## src/rtl/alu_arbiter.sv

```systemverilog
// alu_arbiter: shares one external combinational ALU between two requesters.
//
// Round-robin arbitration between request ports 0 and 1, each with its own
// valid/ready handshake. The winning operands are registered toward the ALU.
// One cycle later the ALU result and zero flag are captured into a response
// register. That register is held on a valid/ready response port until the
// consumer takes it.
//
// Ports:
//   clk_i, rst_i                       clock (rising edge), async active-low reset
//   reqN_valid_i / reqN_ready_o        request handshake, N = 0, 1
//   reqN_src1_i, reqN_src2_i, ctrl_i   request payload
//   alu_src1_o, alu_src2_o, alu_ctrl_o registered operands/op to the ALU
//   alu_result_i, alu_zero_i           ALU outputs (captured only, never passed through)
//   rsp_valid_o / rsp_ready_i          response handshake
//   rsp_id_o, rsp_result_o, rsp_zero_o, rsp_err_o  response payload
//
// Optional feature macro ALU_ARB_PERF_EN adds perf_grant0_o, perf_grant1_o
// and perf_stall_o. These are 32-bit wrapping event counters.
//
// state | meaning
// IDLE  | no operation in flight, ready to accept
// EXEC  | operands presented to ALU, result captured at end of cycle
// RESP  | response held until rsp_ready_i; may accept the next op the same cycle

module alu_arbiter #(
    parameter int DATA_W = 32,
    parameter int CTRL_W = 4
) (
    input  logic              clk_i,
    input  logic              rst_i,
    input  logic              req0_valid_i,
    output logic              req0_ready_o,
    input  logic [DATA_W-1:0] req0_src1_i,
    input  logic [DATA_W-1:0] req0_src2_i,
    input  logic [CTRL_W-1:0] req0_ctrl_i,
    input  logic              req1_valid_i,
    output logic              req1_ready_o,
    input  logic [DATA_W-1:0] req1_src1_i,
    input  logic [DATA_W-1:0] req1_src2_i,
    input  logic [CTRL_W-1:0] req1_ctrl_i,
    output logic [DATA_W-1:0] alu_src1_o,
    output logic [DATA_W-1:0] alu_src2_o,
    output logic [CTRL_W-1:0] alu_ctrl_o,
    input  logic [DATA_W-1:0] alu_result_i,
    input  logic              alu_zero_i,
    output logic              rsp_valid_o,
    input  logic              rsp_ready_i,
    output logic              rsp_id_o,
    output logic [DATA_W-1:0] rsp_result_o,
    output logic              rsp_zero_o,
    output logic              rsp_err_o
`ifdef ALU_ARB_PERF_EN
    ,
    output logic [31:0]       perf_grant0_o,
    output logic [31:0]       perf_grant1_o,
    output logic [31:0]       perf_stall_o
`endif
);

    typedef enum logic [1:0] {
        IDLE = 2'd0,
        EXEC = 2'd1,
        RESP = 2'd2
    } state_t;

    state_t            state_q;
    logic              last_grant_q;
    logic [DATA_W-1:0] src1_q;
    logic [DATA_W-1:0] src2_q;
    logic [CTRL_W-1:0] ctrl_q;
    logic              rsp_valid_q;
    logic              rsp_id_q;
    logic [DATA_W-1:0] rsp_result_q;
    logic              rsp_zero_q;
    logic              rsp_err_q;

    logic              accept_ok;
    logic              grant_d;
    logic              accept;
    logic              op_ok;

    assign accept_ok = (state_q == IDLE) || ((state_q == RESP) && rsp_ready_i);

    // Contention goes to the port that did not win last time.
    always_comb begin
        grant_d = 1'b0;
        if (req0_valid_i && req1_valid_i) begin
            grant_d = ~last_grant_q;
        end else if (req1_valid_i) begin
            grant_d = 1'b1;
        end
    end

    // Gated by rst_i so neither port sees ready while reset is held.
    assign req0_ready_o = rst_i && accept_ok && !grant_d;
    assign req1_ready_o = rst_i && accept_ok &&  grant_d;

    assign accept = (req0_valid_i && req0_ready_o) || (req1_valid_i && req1_ready_o);

    always_comb begin
        op_ok = 1'b0;
        if ((ctrl_q == CTRL_W'(4'b0000)) || (ctrl_q == CTRL_W'(4'b0001)) ||
            (ctrl_q == CTRL_W'(4'b0010)) || (ctrl_q == CTRL_W'(4'b0110)) ||
            (ctrl_q == CTRL_W'(4'b0111))) begin
            op_ok = 1'b1;
        end
    end

    always_ff @(posedge clk_i or negedge rst_i) begin
        if (!rst_i) begin
            state_q      <= IDLE;
            last_grant_q <= 1'b1;
            src1_q       <= '0;
            src2_q       <= '0;
            ctrl_q       <= '0;
            rsp_valid_q  <= 1'b0;
            rsp_id_q     <= 1'b0;
            rsp_result_q <= '0;
            rsp_zero_q   <= 1'b0;
            rsp_err_q    <= 1'b0;
        end else begin
            if (accept) begin
                src1_q       <= grant_d ? req1_src1_i : req0_src1_i;
                src2_q       <= grant_d ? req1_src2_i : req0_src2_i;
                ctrl_q       <= grant_d ? req1_ctrl_i : req0_ctrl_i;
                rsp_id_q     <= grant_d;
                last_grant_q <= grant_d;
            end
            case (state_q)
                IDLE: begin
                    if (accept) begin
                        state_q <= EXEC;
                    end
                end
                EXEC: begin
                    // Unsupported ops report a zero result with the error flag.
                    rsp_result_q <= op_ok ? alu_result_i : '0;
                    rsp_zero_q   <= op_ok ? alu_zero_i : 1'b1;
                    rsp_err_q    <= !op_ok;
                    rsp_valid_q  <= 1'b1;
                    state_q      <= RESP;
                end
                RESP: begin
                    if (rsp_ready_i) begin
                        rsp_valid_q <= 1'b0;
                        state_q     <= accept ? EXEC : IDLE;
                    end
                end
                default: begin
                    state_q <= IDLE;
                end
            endcase
        end
    end

    assign alu_src1_o   = src1_q;
    assign alu_src2_o   = src2_q;
    assign alu_ctrl_o   = ctrl_q;
    assign rsp_valid_o  = rsp_valid_q;
    assign rsp_id_o     = rsp_id_q;
    assign rsp_result_o = rsp_result_q;
    assign rsp_zero_o   = rsp_zero_q;
    assign rsp_err_o    = rsp_err_q;

`ifdef ALU_ARB_PERF_EN
    logic [31:0] perf_grant0_q;
    logic [31:0] perf_grant1_q;
    logic [31:0] perf_stall_q;

    always_ff @(posedge clk_i or negedge rst_i) begin
        if (!rst_i) begin
            perf_grant0_q <= '0;
            perf_grant1_q <= '0;
            perf_stall_q  <= '0;
        end else begin
            if (req0_valid_i && req0_ready_o) begin
                perf_grant0_q <= perf_grant0_q + 32'd1;
            end
            if (req1_valid_i && req1_ready_o) begin
                perf_grant1_q <= perf_grant1_q + 32'd1;
            end
            if (rsp_valid_q && !rsp_ready_i) begin
                perf_stall_q <= perf_stall_q + 32'd1;
            end
        end
    end

    assign perf_grant0_o = perf_grant0_q;
    assign perf_grant1_o = perf_grant1_q;
    assign perf_stall_o  = perf_stall_q;
`endif

endmodule

```

## config.mk

```make
export PLATFORM = ihp-sg13g2
export DESIGN_NAME = alu_arbiter
export DESIGN_NICKNAME = d
export VERILOG_FILES = /design/src/rtl/alu_arbiter.sv
export SDC_FILE = /design/constraint.sdc
export NUM_CORES = 1
export LEC_CHECK = 0
export BUFFER_PORTS_ARGS = -buffer_cell sg13g2_buf_4
export CORE_MARGIN = 20
export CORE_UTILIZATION = 40
export DETAILED_ROUTE_END_ITERATION = 8
export PLACE_DENSITY_LB_ADDON = 0.3
export SKIP_LAST_GASP = 1
export SYNTH_ARGS = -nofsm -noshare
export SYNTH_HDL_FRONTEND = slang
export SYNTH_SLANG_ARGS = --single-unit
```

## constraint.sdc

```tcl
create_clock -name clk_i -period 1.3 [get_ports clk_i]
set_input_delay 0.13 -clock clk_i [delete_from_list [all_inputs] [get_ports clk_i]]
set_output_delay 0.13 -clock clk_i [all_outputs]
set_load 0.02 [all_outputs]
```

* Yosys cells after proc, flatten, opt, wreduce, memory -nomap -nowiden
Cells that the tools add are included.
Storage, ports and cells: bits of input ports 174, logic and storage cells 53, register bits 107, output and inout bits 106
Operators by class: equal/unequal tests 8, reductions and logical operators 20, bitwise gates (word level) 1, muxes and demuxes 14
Operators with widths (count):
- $mux W32 | 3
- $eq A4 B3 Y1 const B | 2
- $logic_and A1 B1 Y1 | 7
- $logic_or A1 B1 Y1 | 6
- $mux W1 | 6
- $pmux W2 S3 | 1
- $eq A4 B1 Y1 const B | 1
- $eq A4 B2 Y1 const B | 1
- $logic_not A4 Y1 | 1
- $mux W2 | 2
- $mux W4 | 1
- $ne A2 B2 Y1 const B | 2
- $reduce_and A2 Y1 | 2
- $eq A2 B1 Y1 const B | 1
- $eq A2 B2 Y1 const B | 1
- $logic_not A1 Y1 | 2
- $logic_not A2 Y1 | 1
- $pmux W1 S2 | 1
- $reduce_bool A2 Y1 | 1
- $not A1 Y1 | 1

* Longest topological paths before layout
Gate-level depths: netlist of run 1.
depth after elaboration 10, gate-level depth with buffers 7, gate-level depth less buffers 4

* Worst setup path after synthesis of run 1
Ideal clock, no wire load.
path type register to register, start register ctrl_q[2] (netlist: alu_ctrl_o[2]), end register rsp_result_q[10] (netlist: rsp_result_o[10]), library setup time 128 ps, data required time 1172 ps, path slack 345 ps, data arrival time 827 ps, buffers on the path 2, stages on the path, launching flop included 7, clock period less this slack 955 ps, path through dfrbpq_1 -> nand3b_1 -> nand3b_1 -> or2_1 -> buf_1 -> buf_2 -> o21ai_1
On the way: longest elaborated chain between the ends 7, elaborated cells on any way between the ends 11, classes of those cells eq/ne (4); mux (2); reduce/logical (5)
Ends and longest elaborated chain:
- start, declared | line 71 | logic [CTRL_W-1:0] ctrl_q;
- start signal, assigned | line 126 | ctrl_q <= grant_d ? req1_ctrl_i : req0_ctrl_i;
- $eq A4 B1 Y1 or $logic_not A4 Y1 (tied branches) | line 103 | if ((ctrl_q == CTRL_W'(4'b0000)) || (ctrl_q == CTRL_W'(4'b0001)) ||
- $logic_or A1 B1 Y1 (2 in a row) | line 103
- $logic_or A1 B1 Y1 | line 104 | (ctrl_q == CTRL_W'(4'b0010)) || (ctrl_q == CTRL_W'(4'b0110)) ||
- $logic_or A1 B1 Y1 (*) | line 104
- $mux W1 (*) | line 103
- $mux W32 (*) | line 138 | rsp_result_q <= op_ok ? alu_result_i : '0;
- end signal, assigned | line 138
- end, declared | line 74 | logic [DATA_W-1:0] rsp_result_q;
Mark *: on every way between the ends. The rest lies on a longest branch, timed or not. A chain may end at the register's enable or synchronous reset.

* Worst setup path after layout of run 1
start register state_q[0], end output req0_ready_o
On the way: longest elaborated chain between the ends 5, elaborated cells on any way between the ends 6, classes of those cells eq/ne (1); reduce/logical (5)
Ends and longest elaborated chain:
- start, declared | line 67 | state_t state_q;
- start signal, assigned | line 147 | state_q <= accept ? EXEC : IDLE;
- $eq A2 B2 Y1 | line 83 | assign accept_ok = (state_q == IDLE) || ((state_q == RESP) && rsp_ready_i);
- $logic_and A1 B1 Y1 | line 83
- $logic_or A1 B1 Y1 (*) | line 83
- $logic_and A1 B1 Y1 (*) (2 in a row) | line 96 | assign req0_ready_o = rst_i && accept_ok && !grant_d;
- end, declared | line 33 | output logic req0_ready_o,
Marked as above.

==> results of run 1 <==
[worst reg2reg max path, stage by stage, from the launching register on]
cell and delay (ns):
dfrbpq_1 0.20, nor2b_2 0.08, and2_1 0.14, nand3_1 0.13, buf_1 0.19, buf_1 0.19, o21ai_1 0.13
[flip-flops by register name (all words and copies together) (netlist names)]
signal and count:
alu_src1_o 32, alu_src2_o 32, rsp_result_o 32, alu_ctrl_o 4
state_q 2, last_grant_q 1, rsp_err_o 1, rsp_id_o 1
rsp_valid_o 1, rsp_zero_o 1
[final cells by class]
type,instances,share of cell area [%]
Clock inverter,5,0.190
Inverter,106,4.03
Timing Repair Buffer,395,37.6
Sequential cell,107,36.6
Clock buffer,17,5.24
Multi-Input combinational cell,241,16.4
[per-layer routing]
| metal | global-route usage (%) | part of all wire, % | vias up |
|---|---|---|---|
| Metal5 | 0 | 0 | - |
| Metal4 | 0.114 | 1.8 | 0 |
| Metal3 | 16.1 | 47 | 80 |
| Metal2 | 23.9 | 52 | 2263 |
| Metal1 | - | - | 2479 |
[where the power goes]
group          total (mW)  internal [mW]  switching (mW)
Sequential           6.18           5.78           0.399
Combinational        3.15           1.60            1.55
Clock                2.78           1.85           0.928
[cells by family after synthesis]
group	count (synthesis)	share of synthesized area, %
AOI/OAI and AO/OA	175	19.8
buffers and inverters	140	12.6
DFF	107	60.5
and+or+nand+nor	66	7.18
[cell usage after synthesis, drive strengths merged, types with 2 or more instances]
| cell type | instances |
|---|---|
| or2 | 2 |
| dfrbpq | 107 |
| inv | 106 |
| o21ai | 102 |
| nand2 | 35 |
| and2 | 2 |
| nand2b | 4 |
| nand3 | 2 |
| a22oi | 69 |
| nand3b | 18 |
| buf | 34 |
| a21oi | 3 |
[worst min-delay path by stage]
stage | start | to | slack [ns]
4_1_cts | req0_src2_i[21] | alu_src2_o[21] | 0.0001
3_3_place_gp | rsp_result_o[23] | rsp_result_o[23] | 0.28
6_report | req0_src2_i[0] | alu_src2_o[0] | 0.01
2_1_floorplan | rst_i | alu_ctrl_o[0] | 0.23
5_1_grt | alu_result_i[7] | rsp_result_o[7] | 0.0001
3_5_place_dp | rsp_result_o[26] | rsp_result_o[26] | 0.28
[what timing repair did]
action                                  4_1_cts  5_1_grt
gates cloned                                  0        0
hold buffers                                 39        7
resized for setup                             2        1
setup buffers                                 0        2
endpoints found under the setup margin        1        2
pin swaps                                     0        1
hold endpoints to repair                     39        7
==> results.cfg, run 1 <==
[critical_path]
r2r_end = alu_src2_o[9]
r2r_slack_ns = 0.11
path_cells = nor2b_2 > and2_1 > buf_2 > and2_1 > buf_4
crit_end = req0_ready_o
path_buf_inv = 2
cp.arrival_ns = 1.07
crit_start = state_q[0]
r2r_cells = 6
required_ns = 1.17
crit_cells = 5
crit_path_max_fanout = 8
crit_slowest_cell = dfrbpq_1
worstSetupEndpointType = primary output
crit_family = simple AND/OR/NAND/NOR gates
crit_top_cell = and2_1
crit_type = flip-flop to primary output
worstReg2RegStart = state_q[0]
slowest_delay_ns = 0.20
worst_setup_path_start_kind = flip-flop

[placement]
dp_cells = 802
place.gp.congestion = 0.635
post-dp-hpwl_mm = 20.9
post-place-ws_ns = 0.0591
post_dp_cell_area_mm2 = 0.0128
buffer_ports.inserted = 279

[finish]
fin_util_pct = 67.8
fin_nets = 1042
multi_input_area_mm2 = 0.00234
layout_common_cells = buf_4 (280), inv_1 (111), dfrbpq_1 (107)
finalNonFillerCells = 871
fin_area_mm2 = 0.0143
final_common_cell = buf_4
syn_to_final_growth_pct = 65.0
insertedDiodeCount = 0
register_area_mm2 = 0.00524
drive_above_1_share_pct = 35.8
fillCellCount = 936

[logic_synthesis]
synth_ff_type = dfrbpq_1
synth.distinct_cells = 21
synth_top_cells_by_area = dfrbpq_1 (60%), o21ai_1 (11%), a22oi_1 (8.6%)
synth_nets = 662
yosysWarnings = 1
netlist.area_leader.share_pct = 60.5
syn_area_mm2 = 0.00867
syn_area_per_cell_um2 = 17.8
syn_inst = 488
ys_ff_latch = 107
synth_top_cell_by_area = dfrbpq_1
synth_seq_area_share_pct = 60.5

[route]
postRouteAntennaNets = 0
wl_metal2_mm = 13.4
dr.pass1.iters = 4
wl_metal4_um = 463
avgRoutedWirePerCell_um = 29.8
wirelength_mm = 25.9
vias = 4822
viasPerCell = 5.54
drtIter0Drc = 214
drc_errors = 0
dr_wl_metal3_mm = 12.1

[die]
die_w_um = 187
die_h_um = 187
taps = 0
die_area_mm2 = 0.0351
num_io_pins = 280
rows = 38
core_area_mm2 = 0.0211
start_util_pct = 41.1

[global_routing]
grt_pass1_wl_mm = 38.9
grt_overflow = 0
grt_util_all_layers_pct = 9.81
grt_max_degree = 17
grt_pass1_vias = 5212
antenna_found_initial = 0

[power]
total_power_mw = 12.1
p_leak_nw = 579
ir_drop_mv = 9.74
power_density_mw_per_mm2 = 847

[clocking]
clk_root_buffer_cell = buf_8
clkLatencyLatePin_ns = 0.30
path_clk_slew_ns = 0.03
cts_tree = done
cts_buffer_depth = 2
cts.htree.levels = 4
cts_sinks = 107
numCtsBuffers = 17

[timing]
hold_ws_ns = 0.0119
rsz0062_at_grt = false
finalSetupViolCount = 0
max_freq_mhz = 831
slew_headroom_pct = 90.4
period_share_pct = 92.6
worst_slack_ns = 0.0963
hold_violations = 0
drv_fanout = 1
skew_ns = 0.00683
period_minus_slack_ns = 1.20
setup-tns-final_ns = 0
worst_slew_pin_slew_ns = 0.240
finalMaxSlewViolations = 0

[job]
drv_cap = 0

[hold_path]
worstHoldPathCells = 3
hold_class = input port to flip-flop

[status]
outcome = finished with violations
violations = fanout limit
(Power assumes the default switching activity.)
==> inputs of run 2 (changes only) <==
==> constraint.sdc (replaced) <==
create_clock -name clk_i -period 1.3 [get_ports clk_i]
set_input_delay 0.13 -clock clk_i [delete_from_list [all_inputs] [get_ports clk_i]]
set_output_delay 0.13 -clock clk_i [all_outputs]
set_load 0.1 [all_outputs]
==> run 2 against run 1 <==
The run still ends with fanout limit unresolved; combinational power grew 92%; hold slack better by 0.0018 ns; fmax shrank 1.5%; via count decreased by 4.0%; final area decreased by 1.2%; register-to-register slack improved by 0.02 ns; sequential share of layout area up 0.46 points; sequential power about the same; routed wire length decreased by 2.4%; total power is 24% higher; cell count decreased by 1.4%; critical path depth is 1 lower; critical path type unchanged.
==> results.cfg, run 2 (same netlist as run 1, synthesis figures left out) <==
[critical_path]
path_cells = nand2b_2 > and4_2 > buf_2 > buf_8
crit_family = simple AND/OR/NAND/NOR gates
path_buf_inv = 2
crit_slowest_cell = and4_2
crit_type = flip-flop to primary output
slowest_delay_ns = 0.23
crit_path_max_fanout = 6
worst_setup_path_start_kind = flip-flop
required_ns = 1.17
worstSetupEndpointType = primary output
cp.arrival_ns = 1.09
worstReg2RegStart = state_q[0]
crit_start = last_grant_q

[finish]
finalNonFillerCells = 859
insertedDiodeCount = 0
layout_common_cells = buf_4 (280), inv_1 (111), dfrbpq_1 (107)
final_common_cell = buf_4
syn_to_final_growth_pct = 63.0
drive_above_1_share_pct = 36.4
fillCellCount = 971
fin_util_pct = 67.0
fin_nets = 1030

[route]
wl_metal4_um = 453
drtIter0Drc = 211
vias = 4628
top_layer = Metal4
avgRoutedWirePerCell_um = 29.5
dr_wl_metal3_mm = 11.5
wl_metal2_mm = 13.4
postRouteAntennaNets = 0
wirelength_mm = 25.3
viasPerCell = 5.39
dr.pass1.iters = 4
drc_errors = 0

[hold_path]
hp-start = req0_src1_i[11]
hold_class = input port to flip-flop

[die]
num_io_pins = 280
rows = 38
die_w_um = 187
taps = 0
core_area_mm2 = 0.0211
die_area_mm2 = 0.0351
start_util_pct = 41.1
die_h_um = 187

[timing]
slew_headroom_pct = 90.3
max_freq_mhz = 818
setup-tns-final_ns = 0
finalMaxSlewViolations = 0
worst_slew_pin_slew_ns = 0.243
finalSetupViolCount = 0
drv_fanout = 1
period_minus_slack_ns = 1.22
skew_ns = 0.00517
hold_violations = 0
period_share_pct = 94.0

[clocking]
cts_buffer_depth = 2
cts.htree.levels = 4
cts_setup_buffers = 0
path_clk_slew_ns = 0.03
cts_sinks = 107
numCtsBuffers = 17
clkLatencyLatePin_ns = 0.29
clk_root_buffer_cell = buf_8
cts_tree = done

[placement]
buffer_ports.inserted = 279
post-dp-hpwl_mm = 20.6
dp_cells = 801
place.gp.congestion = 0.637

[global_routing]
grt_overflow = 0
grt_pass1_vias = 4990
antenna_found_initial = 0
grt_util_all_layers_pct = 9.56
grt_max_degree = 17
grt_pass1_wl_mm = 37.6

[power]
ir_drop_mv = 12.2
p_leak_nw = 585
power_density_mw_per_mm2 = 1060
total_power_mw = 15.0

[job]
drv_cap = 0

[status]
violations = fanout limit
outcome = finished with violations
## run 2: final cells by class
class                      instances  area (um^2)  area share (%)
timing repair buffer             383         5200            36.8
clock inverter                     5         27.2           0.193
multi-input combinational        241         2340            16.6
sequential                       107         5240            37.1
clock buffer                      17          749            5.30
inverter                         106          577            4.08
## run 2: worst paths after layout
kind	slack [ns]	depth (start not counted)	to
worst max-delay path	0.08	4	req1_ready_o
worst min-delay path	0.01	3	alu_src1_o[11]
worst max register to register	0.13	6	alu_src2_o[3]
worst min register to register	0.29	2	rsp_result_o[15]
max in group asynchronous	0.50	4	alu_src1_o[4]
min in group asynchronous	0.18	2	alu_src2_o[27]
## run 2: where the power goes
group          switching, mW  internal, mW  total, mW
clock                  0.915          1.85       2.77
combinational           4.39          1.65       6.04
sequential             0.401          5.78       6.18
## run 2: repair_timing
item	in CTS	in global routing
resized for setup	1	4
endpoints found under the setup margin	1	4
hold endpoints to repair	31	5
hold buffers	31	5
## run 2: metrics by stage
step | area (um^2) | worst slack (ns) | hold slack, ns
after floorplan | 8670 | 0.0485 | 0.227
after global placement | 12700 | 0.101 | 0.276
after detailed placement | 12700 | 0.0447 | 0.279
after CTS | 14000 | 0.0209 | 0.000294
after global routing | 14100 | -0.00167 | 0.000559
final | 14100 | 0.0778 | 0.0137
## run 2: worst register-to-register path, stage delays in order, from the launching register on
cell	delay, ns
dfrbpq_1	0.20
nor2b_2	0.08
and2_1	0.15
nand3_1	0.16
buf_2	0.17
buf_1	0.16
o21ai_1	0.11
## run 2: layer usage
layer,vias to the layer above,GRT usage (%)
Metal5,-,0
Metal4,0,0.367
Metal3,75,15.7
Metal2,2106,23.0
Metal1,2447,-
==> inputs of run 3 (changes only) <==
RECOVER_POWER = 25   (was default)
TNS_END_PERCENT = 10   (was default)
==> run 3 against run 2 <==
The flow still finishes with violations (fanout limit); via count up 0.48%; routed wire length down 0.11%; count of clock-buffer cells in the layout unchanged; clock skew about the same; sequential power about the same; final area about the same; largest power group unchanged.
==> results.cfg, run 3 (same netlist as run 1, synthesis figures left out) <==
[clocking]
cts.htree.levels = 4
cts_tree = done
cts_setup_buffers = 0
numCtsBuffers = 17
cts_sinks = 107
clk_root_buffer_cell = buf_8
cts_buffer_depth = 2
clkLatencyLatePin_ns = 0.29
path_clk_slew_ns = 0.03

[die]
num_io_pins = 280
die_w_um = 187
die_h_um = 187
core_area_mm2 = 0.0211
rows = 38
start_util_pct = 41.1
taps = 0
die_area_mm2 = 0.0351

[power]
ir_drop_mv = 12.2
power_density_mw_per_mm2 = 1060
total_power_mw = 15.0
p_leak_nw = 585

[route]
dr_wl_metal3_mm = 11.5
avgRoutedWirePerCell_um = 29.4
viasPerCell = 5.41
drtIter0Drc = 195
postRouteAntennaNets = 0
drc_errors = 0
wl_metal4_um = 501
vias = 4650
wirelength_mm = 25.3
wl_metal2_mm = 13.3
dr.pass1.iters = 4

[timing]
setup-tns-final_ns = 0
drv_fanout = 1
rsz0062_at_grt = true
period_share_pct = 94.8
slew_headroom_pct = 90.3
finalMaxSlewViolations = 0
hold_ws_ns = 0.0139
skew_ns = 0.00481
worst_slew_pin_slew_ns = 0.243
finalSetupViolCount = 0
hold_violations = 0
period_minus_slack_ns = 1.23
max_freq_mhz = 811

[placement]
buffer_ports.inserted = 279
place.gp.congestion = 0.637
post-dp-hpwl_mm = 20.6

[global_routing]
antenna_found_initial = 0
grt_overflow = 0
grt_max_degree = 17
grt_util_all_layers_pct = 9.56
grt_pass1_vias = 4990
grt_pass1_wl_mm = 37.6

[finish]
layout_common_cells = buf_4 (279), inv_1 (111), dfrbpq_1 (107)
insertedDiodeCount = 0
drive_above_1_share_pct = 36.1
multi_input_area_mm2 = 0.00234
fin_util_pct = 67.0
final_common_cell = buf_4
fin_nets = 1030
syn_to_final_growth_pct = 62.9
register_area_mm2 = 0.00524
fillCellCount = 972

[status]
outcome = finished with violations
violations = fanout limit

[hold_path]
hold_class = input port to flip-flop

[critical_path]
worstSetupEndpointType = primary output
crit_type = flip-flop to primary output
required_ns = 1.17
worst_setup_path_start_kind = flip-flop
cp.arrival_ns = 1.10
crit_path_max_fanout = 6

[job]
drv_cap = 0
-- run 3: cell count changes in the layout (fill, tap and decap cells not counted) --
cell	change
buf_4	-1
buf_2	-1
and4_2	-1
buf_1	+2
and4_1	+1
-- run 3: cell type report --
type | count | area share, %
Inverter | 106 | 4.08
Multi-Input combinational cell | 241 | 16.6
Timing Repair Buffer | 383 | 36.8
Sequential cell | 107 | 37.1
Clock buffer | 17 | 5.30
Clock inverter | 5 | 0.193
-- run 3: layer usage --
metal	share of wire [%]	global-route usage [%]	up-vias
Metal2	52	23.0	2127
Metal4	2.0	0.367	0
Metal5	0	0	-
Metal1	-	-	2446
Metal3	46	15.7	77
-- run 3: worst paths after layout --
| path | end | slack [ns] | depth (start not counted) | from |
|---|---|---|---|---|
| worst max-delay path | req1_ready_o | 0.07 | 4 | last_grant_q |
| max in group asynchronous | alu_src1_o[4] | 0.44 | 4 | rst_i |
| min in group asynchronous | alu_src2_o[27] | 0.24 | 2 | rst_i |
| worst min-delay path | alu_src1_o[11] | 0.01 | 3 | req0_src1_i[11] |
| worst min register to register | rsp_result_o[15] | 0.29 | 2 | rsp_result_o[15] |
| worst max register to register | alu_src2_o[3] | 0.10 | 6 | state_q[0] |
-- run 3: timing repair --
| action | CTS | global route |
|---|---|---|
| endpoints found under the setup margin | 1 | 4 |
| gates cloned | 0 | 0 |
| gates resized for setup | 1 | 2 |
| hold buffers | 31 | 5 |
| hold endpoints to repair | 31 | 5 |
| pin swaps | 0 | 0 |
-- run 3: stage by stage --
stage,cells,setup WS [ns],area [um^2]
after global placement,801,0.101,12700
final,859,0.0676,14100
after global routing,859,-0.0171,14100
after CTS,854,0.0209,14000
after detailed placement,801,0.0447,12700
after floorplan,488,0.0485,8670
-- run 3: worst max-delay path, cell delays in order, from the launching register on --
cell	delay (ns)
dfrbpq_1	0.20
nand2b_2	0.11
and4_1	0.23
buf_2	0.15
buf_8	0.12
-- run 3: power breakdown --
part,switching (mW),internal (mW)
clock,0.912,1.85
combinational,4.38,1.65
sequential,0.401,5.78
total,5.70,9.29
